**src/rtl/io_input_conditioner.sv**
```systemverilog
// Input pin conditioner: per-bit synchronizer chain plus optional debounce.
// Define IO_INPUT_DEBOUNCE_EN to include the per-bit debounce counters.
module io_input_conditioner #(
  parameter int WIDTH           = 4,
  parameter int SYNC_STAGES     = 2,
  parameter int DEBOUNCE_CYCLES = 16
) (
  input  logic             clk,
  input  logic             reset,
  input  logic [WIDTH-1:0] in_pins,
  output logic [WIDTH-1:0] out_port,
  output logic [WIDTH-1:0] out_changed
);

  if (SYNC_STAGES < 2 || DEBOUNCE_CYCLES < 1) begin : g_param_check
    $error("io_input_conditioner: SYNC_STAGES must be >= 2 and DEBOUNCE_CYCLES >= 1");
  end

  logic [SYNC_STAGES-1:0][WIDTH-1:0] sync_q;
  logic [WIDTH-1:0]                  s;
  logic [WIDTH-1:0]                  out_q, out_d;
  logic [WIDTH-1:0]                  chg_q, chg_d;

  always_ff @(posedge clk or posedge reset) begin
    if (reset) begin
      sync_q <= '0;
    end else begin
      sync_q <= {sync_q[SYNC_STAGES-2:0], in_pins};
    end
  end

  assign s = sync_q[SYNC_STAGES-1];

`ifdef IO_INPUT_DEBOUNCE_EN
  localparam int CW = $clog2(DEBOUNCE_CYCLES + 1);
  localparam logic [CW-1:0] TERM = CW'(DEBOUNCE_CYCLES - 1);

  logic [WIDTH-1:0][CW-1:0] cnt_q, cnt_d;

  // Any cycle where the synchronized bit agrees with the accepted value
  // discards all progress, so a bit flips only after an unbroken run.
  always_comb begin
    out_d = out_q;
    chg_d = '0;
    cnt_d = '0;
    for (int b = 0; b < WIDTH; b++) begin
      if (s[b] != out_q[b]) begin
        if (cnt_q[b] == TERM) begin
          out_d[b] = ~out_q[b];
          chg_d[b] = 1'b1;
        end else begin
          cnt_d[b] = cnt_q[b] + 1'b1;
        end
      end
    end
  end

  always_ff @(posedge clk or posedge reset) begin
    if (reset) begin
      cnt_q <= '0;
    end else begin
      cnt_q <= cnt_d;
    end
  end
`else
  always_comb begin
    out_d = s;
    chg_d = s ^ out_q;
  end
`endif

  always_ff @(posedge clk or posedge reset) begin
    if (reset) begin
      out_q <= '0;
      chg_q <= '0;
    end else begin
      out_q <= out_d;
      chg_q <= chg_d;
    end
  end

  assign out_port    = out_q;
  assign out_changed = chg_q;

endmodule
```
**config.mk**
```make
export PLATFORM = asap7
export DESIGN_NAME = io_input_conditioner
export DESIGN_NICKNAME = d
export VERILOG_FILES = /design/src/rtl/io_input_conditioner.sv
export SDC_FILE = /design/constraint.sdc
export NUM_CORES = 1
export LEC_CHECK = 0
export ABC_CLOCK_PERIOD_IN_PS = 169
export BUFFER_PORTS_ARGS = -buffer_cell BUFx4_ASAP7_75t_R
export CAP_MARGIN = 20
export CORE_AREA = 1 1 5.1 5.3
export CORNER = TC
export DETAILED_ROUTE_END_ITERATION = 10
export DIE_AREA = 0 0 6.1 6.3
export PLACE_DENSITY = 0.74
export SLEW_MARGIN = 0
export SYNTH_ARGS = -nofsm -noshare
export SYNTH_HDL_FRONTEND = slang
export SYNTH_SLANG_ARGS = --single-unit
export TNS_END_PERCENT = 10
```
**constraint.sdc**
```tcl
# times in ps, capacitances in fF
create_clock -name clk -period 169 [get_ports clk]
set_input_delay 33.8 -clock clk [delete_from_list [all_inputs] [get_ports clk]]
set_output_delay 33.8 -clock clk [all_outputs]
set_load 1 [all_outputs]
```
==> reports/metrics.yaml, run 1 <==
status:
  outcome: "finished with violations"
  violations: "negative setup slack"
power_and_ir_drop:
  power_frac_clock: 0.279
  p_sw_frac: 0.261
  p_seq_frac: 0.564
  p_leak_nw: 6.48
  power.density_nw_per_um2: 15400
  peakVddDrop_mv: 3.33
  internal-power_uw: 130
  switchingPower_uw: 46.1
  combPwrFrac: 0.157
clock_network:
  clkTransAtPathRegs_ps: 25
  clockBufferDepth: 2
  root_buffer: "BUFx2"
  cts_tree: "built"
  clk_latency_ps: 42
  numCtsBuffers: 3
  clkSinkCount: 16
  cts_max_level: 1
critical_path:
  rr_startpoint: "out_port[0]"
  start_kind: "register"
  worstPathRequired_ps: 135
  rrSetupSlack_ps: 36
  reg2reg_depth: 3
  timing.rr.end: "out_changed[0]"
  crit_arrival_ps: 139
  crit_type: "reg -> out"
  cp-end-kind: "output pin"
  cp_max_fo: 2
die:
  die_x_um: 6.10
  core_area_um2: 16.4
  rows: 15
  fp.dieH_um: 6.30
  initial_core_util: 0.460
  die-area_um2: 38.4
  ios: 14
routing:
  routed_wl_um: 92
  viasPerCell: 3.68
  drtIter0Drc: 8
  wire_per_inst_um: 0.852
  drtAntennaViolNets: 0
  first_pass_iters: 2
  vias: 397
  drt_drc_violations_left: 0
timing:
  setup_viol: 4
  fin_skew_ps: 0.287
  max_slew.worst_pin.slew_ps: 128
  max_freq_mhz: 5780
  worst_hold_slack_ps: 13.3
  timing.final.crit_share: 1.02
  rsz0062_at_grt: "yes"
  slew_headroom: 0.600
  drv_slew: 0
  min_period_ps: 173
  final-hold-violation-count: 0
  setup_ws_ps: -4.12
  finalSetupTns_ps: -15.5
synthesis:
  synthFlopType: "DFFASRHQNx1"
  yosysSeqAreaShare: 0.803
  synth_area_um2: 7.55
  syn_inst: 38
  yosys.area.top_type_share: 0.803
  synth.most_common_cell: "INVx1"
  synth_top_area_cell: "DFFASRHQNx1"
  synth_area_per_cell_um2: 0.199
  yosys_warnings: 1
  synth_area_leaders: "DFFASRHQNx1 80%, INVx1 9.8%, XOR2x1 9.3%, TIEHIx1 0.58%"
  yosys_register_bits: 16
  async_flop_share: 1.00
  synth_top_cells_by_count: "17 x INVx1, 16 x DFFASRHQNx1, 4 x XOR2x1"
  synth_cell_types: 4
final_layout:
  drive_above_1_share: 0.321
  area_delta_synth_final_pct: 51.9
  antenna_cells: 0
  final_util: 0.700
  fin_nets: 86
flow_run:
  cap_violations: 0
min_path:
  hold_end: "sync_q[1]"
  worstHoldStart: "in_pins[1]"
  hold_path.class: "in -> reg"
  hold_depth: 2
place:
  place_congestion: 0.460
  hpwlAfterDp_um: 67.5
  io_buffers: 13
global_route:
  grt_pass1_vias: 427
  grtUsageTotal: 0.0370
  grt_pass1_wl_um: 167
  grt_max_degree: 17
  overflow: 0
[cell usage in the layout (no fill, tap or decap)]
cell,n
INVx1,17
DFFASRHQNx1,16
TIEHIx1,16
BUFx4f,8
BUFx2,7
BUFx4,5
BUFx3,5
XOR2x1,4
[registers in the layout, summed over array words and instances (netlist names)]
name         flops
out_port         4
sync_q           4
out_changed      4
out_d            4
[final cells by class]
cell class	instances	area [um2]
Clock buffer	3	0.219
Sequential cell	16	6.07
Timing Repair Buffer	22	2.17
Tie cell	16	0.700
Inverter	17	0.744
Tap cell	30	0.875
Multi-Input combinational cell	4	0.700
Fill cell	79	4.93
[power groups by stage]
stage	Sequential, mW	Combinational [mW]	Clock (mW)
final	0.0995	0.0277	0.0492
after global routing	0.0999	0.0294	0.0536
after CTS	0.0995	0.0273	0.0504
after detailed placement	0.103	0.0220	0
after global placement	0.102	0.0216	0
after floorplan	0.102	0.0105	0
[repair_timing]
item,CTS,global route
endpoints found under the setup margin,8,8
resized for setup,8,0
cloned,0,0
setup buffers,4,1
hold endpoints to repair,4,0
hold buffers,4,0
[cell families (layout without fill, tap and decap cells)]
group / Yosys count / after routing / synth area share
buf+inv: 17 / 42 / 0.0985
xor+xnor: 4 / 4 / 0.0927
flops: 16 / 16 / 0.803
other cells: 1 / 16 / 0.00579
[worst max-delay path: stages (launching register included)]
cell,delay (ps)
DFFASRHQNx1,64
INVx1,15
BUFx4f,18
[metrics by stage]
step,instance area (um2),power (mW),setup slack [ps],std cells
after global placement,10.4,0.124,34.9,96
after detailed placement,10.4,0.125,34.1,96
after global routing,11.5,0.183,-11.3,108
after CTS,11.4,0.177,-4.69,107
after floorplan,8.21,0.113,58.5,53
final,11.5,0.176,-4.12,108
[layer usage]
metal  GRT usage  wire length (um)  up-vias
M1             -                 -      154
M2        0.0576                25      213
M3        0.0724                50       23
M4        0.0287                11        7
M5        0.0250                 4        0
M6             0                 0        0
M7             0                 0        -
[how the worst max path moves through the flow]
stage                        to   startpoint  slack (ps)
global placement    out_port[2]  out_port[2]          35
CTS                 out_port[1]  out_port[1]          -5
finish              out_port[1]  out_port[1]          -4
floorplan           out_port[2]  out_port[2]          59
global route        out_port[2]  out_port[2]         -11
detailed placement  out_port[2]  out_port[2]          34
(Power assumes the default switching activity.)
==> inputs of run 2 (changes only) <==
- PLACE_DENSITY: 0.74 -> 0.78
==> run 2 against run 1 <==
Routed wire length decreased by 12%; setup slack improved by 0.69 ps; first-iteration DRC count shrank 50%; sequential power hardly changed; the run still ends with negative setup slack unresolved; combinational power decreased by 2%; clock power shrank 1%; via count shrank 1.0%.
==> reports/metrics.yaml, run 2 (synthesis gave the netlist of run 1 again) <==
die:
  initial_core_util: 0.460  # unchanged
  ios: 14  # unchanged
  die_x_um: 6.10  # unchanged
  rows: 15  # unchanged
  fp.dieH_um: 6.30  # unchanged
  core_area_um2: 16.4  # unchanged
  die-area_um2: 38.4  # unchanged
critical_path:
  start_kind: "register"
  cp_max_fo: 2  # unchanged
  path_cells: "INVx1, BUFx4f"
  critical-path-slowest-cell: "DFFASRHQNx1"
  crit_arrival_ps: 139  # about the same
  cp-end-kind: "output pin"
  crit_type: "reg -> out"
  max_stage_delay_ps: 64  # about the same
  worstPathRequired_ps: 135  # about the same
clock_network:
  clkTransAtPathRegs_ps: 25  # about the same
  cts_tree: "built"
  cts_max_level: 1  # unchanged
  clk_latency_ps: 41  # about the same
  clockBufferDepth: 2  # unchanged
  root_buffer: "BUFx2"
  numCtsBuffers: 3  # unchanged
  clkSinkCount: 16  # unchanged
status:
  outcome: "finished with violations"
  violations: "negative setup slack"
routing:
  drtIter0Drc: 4  # -4
  wire_per_inst_um: 0.757  # -11%
  first_pass_iters: 2  # unchanged
  top_layer_used: "M5"
  wirelength_m2_um: 22  # -12%
  wl_m4_um: 14  # +27%
  dr_wl_m3_um: 41  # -18%
  drtAntennaViolNets: 0  # unchanged
  routed_wl_um: 81  # -12%
  viasPerCell: 3.67  # about the same
  drt_drc_violations_left: 0  # unchanged
  vias: 393  # -1.0%
final_layout:
  stdcell_area_um2: 11.4  # -0.76%
  final_cell_mix: "17 x INVx1, 16 x DFFASRHQNx1, 16 x TIEHIx1"
  antenna_cells: 0  # unchanged
  fin_nets: 85  # -1.2%
  fill_cells: 83  # +5.1%
  final_common_cell: "INVx1"
  multi_input_area_um2: 0.700  # unchanged
  ff_latch_area_um2: 6.07  # unchanged
  area_delta_synth_final_pct: 50.8
  drive_above_1_share: 0.312  # -0.00882
timing:
  timing.final.crit_share: 1.02  # -0.00409
  final-hold-violation-count: 0  # unchanged
  max_slew.worst_pin.slew_ps: 127  # -1.09 ps
  slew_headroom: 0.603  # +0.00340
  min_period_ps: 172  # -0.691 ps
  rsz0062_at_grt: "yes"
  setup_ws_ps: -3.43  # +0.691 ps
  setup_viol: 4  # unchanged
  drv_slew: 0  # unchanged
  max_freq_mhz: 5800  # +0.40%
  worst_hold_slack_ps: 14.0  # +0.647 ps
  fin_skew_ps: 0.187  # -0.100 ps
power_and_ir_drop:
  p_leak_nw: 6.37  # -1.6%
  combPwrFrac: 0.155  # -0.002
  peakVddDrop_mv: 5.17  # +55%
  power.density_nw_per_um2: 15400  # about the same
  p_seq_frac: 0.568  # +0.004
  internal-power_uw: 130  # -0.32%
  p_sw_frac: 0.258  # -0.00315
  switchingPower_uw: 45.2  # -1.9%
  power_frac_clock: 0.277  # -0.002
min_path:
  hold_path.class: "in -> reg"
global_route:
  grt_max_degree: 17  # unchanged
  overflow: 0  # unchanged
  grt_pass1_vias: 421  # -1.4%
  grtUsageTotal: 0.0326  # -0.00445
  grt_pass1_wl_um: 156  # -6.6%
place:
  placed_area_um2: 10.4  # unchanged
  pre_cts_slack_ps: 33.7  # -0.378 ps
  hpwlAfterDp_um: 65.7  # -2.7%
  io_buffers: 13  # unchanged
  place_congestion: 0.464  # +0.78%
flow_run:
  cap_violations: 0  # unchanged
## run 2: layout make-up
class | instances | area share
clock buffers | 3 | 0.0192
inverters | 17 | 0.0653
multi-input cells | 4 | 0.0615
flip-flops and latches | 16 | 0.533
well taps | 30 | 0.0768
tie cells | 16 | 0.0615
repair buffers | 21 | 0.183
## run 2: per-stage QoR
stage,setup TNS (ps),std cells,utilization,power [mW]
6_report,-12.8,107,0.694,0.175
5_1_grt,-46.9,107,0.694,0.181
4_1_cts,-15.3,107,0.694,0.177
3_5_place_dp,0,96,0.635,0.125
3_3_place_gp,0,96,0.635,0.124
2_1_floorplan,0,53,-,0.113
## run 2: worst max-delay path, delay by kind of cell (launching register included)
| kind | cells | cell delay [ps] |
|---|---|---|
| flip-flops | 1 | 64 |
| buffers and inverters | 2 | 33 |
## run 2: timing repair
item	CTS	global route
setup buffers	4	0
pin swaps	0	0
gates resized for setup	8	0
endpoints found under the setup margin	8	8
hold buffers	4	0
hold endpoints to repair	4	0
## run 2: worst paths after layout
path	from	to	slack [ps]	cells after the start
max in group asynchronous	reset	out_port[3]	118	2
min in group asynchronous	reset	sync_q[3]	25	2
setup reg to reg	out_port[3]	out_changed[3]	49	2
setup / recovery	out_port[3]	out_port[3]	-3	2
hold reg to reg	sync_q[3]	out_d[3]	46	1
hold / removal	in_pins[3]	sync_q[3]	14	2
## run 2: power by group through the flow
stage	registers, mW	logic [mW]	clock network [mW]
floorplan	0.102	0.0105	0
global placement	0.102	0.0215	0
detailed placement	0.103	0.0219	0
CTS	0.0995	0.0272	0.0498
global route	0.0999	0.0287	0.0524
finish	0.0995	0.0271	0.0485
## run 2: per-layer routing
metal,up-vias,track usage
M4,4,0.0333
M5,0,0.0152
M6,0,0
M1,152,-
M3,16,0.0651
M2,221,0.0481
M7,-,0
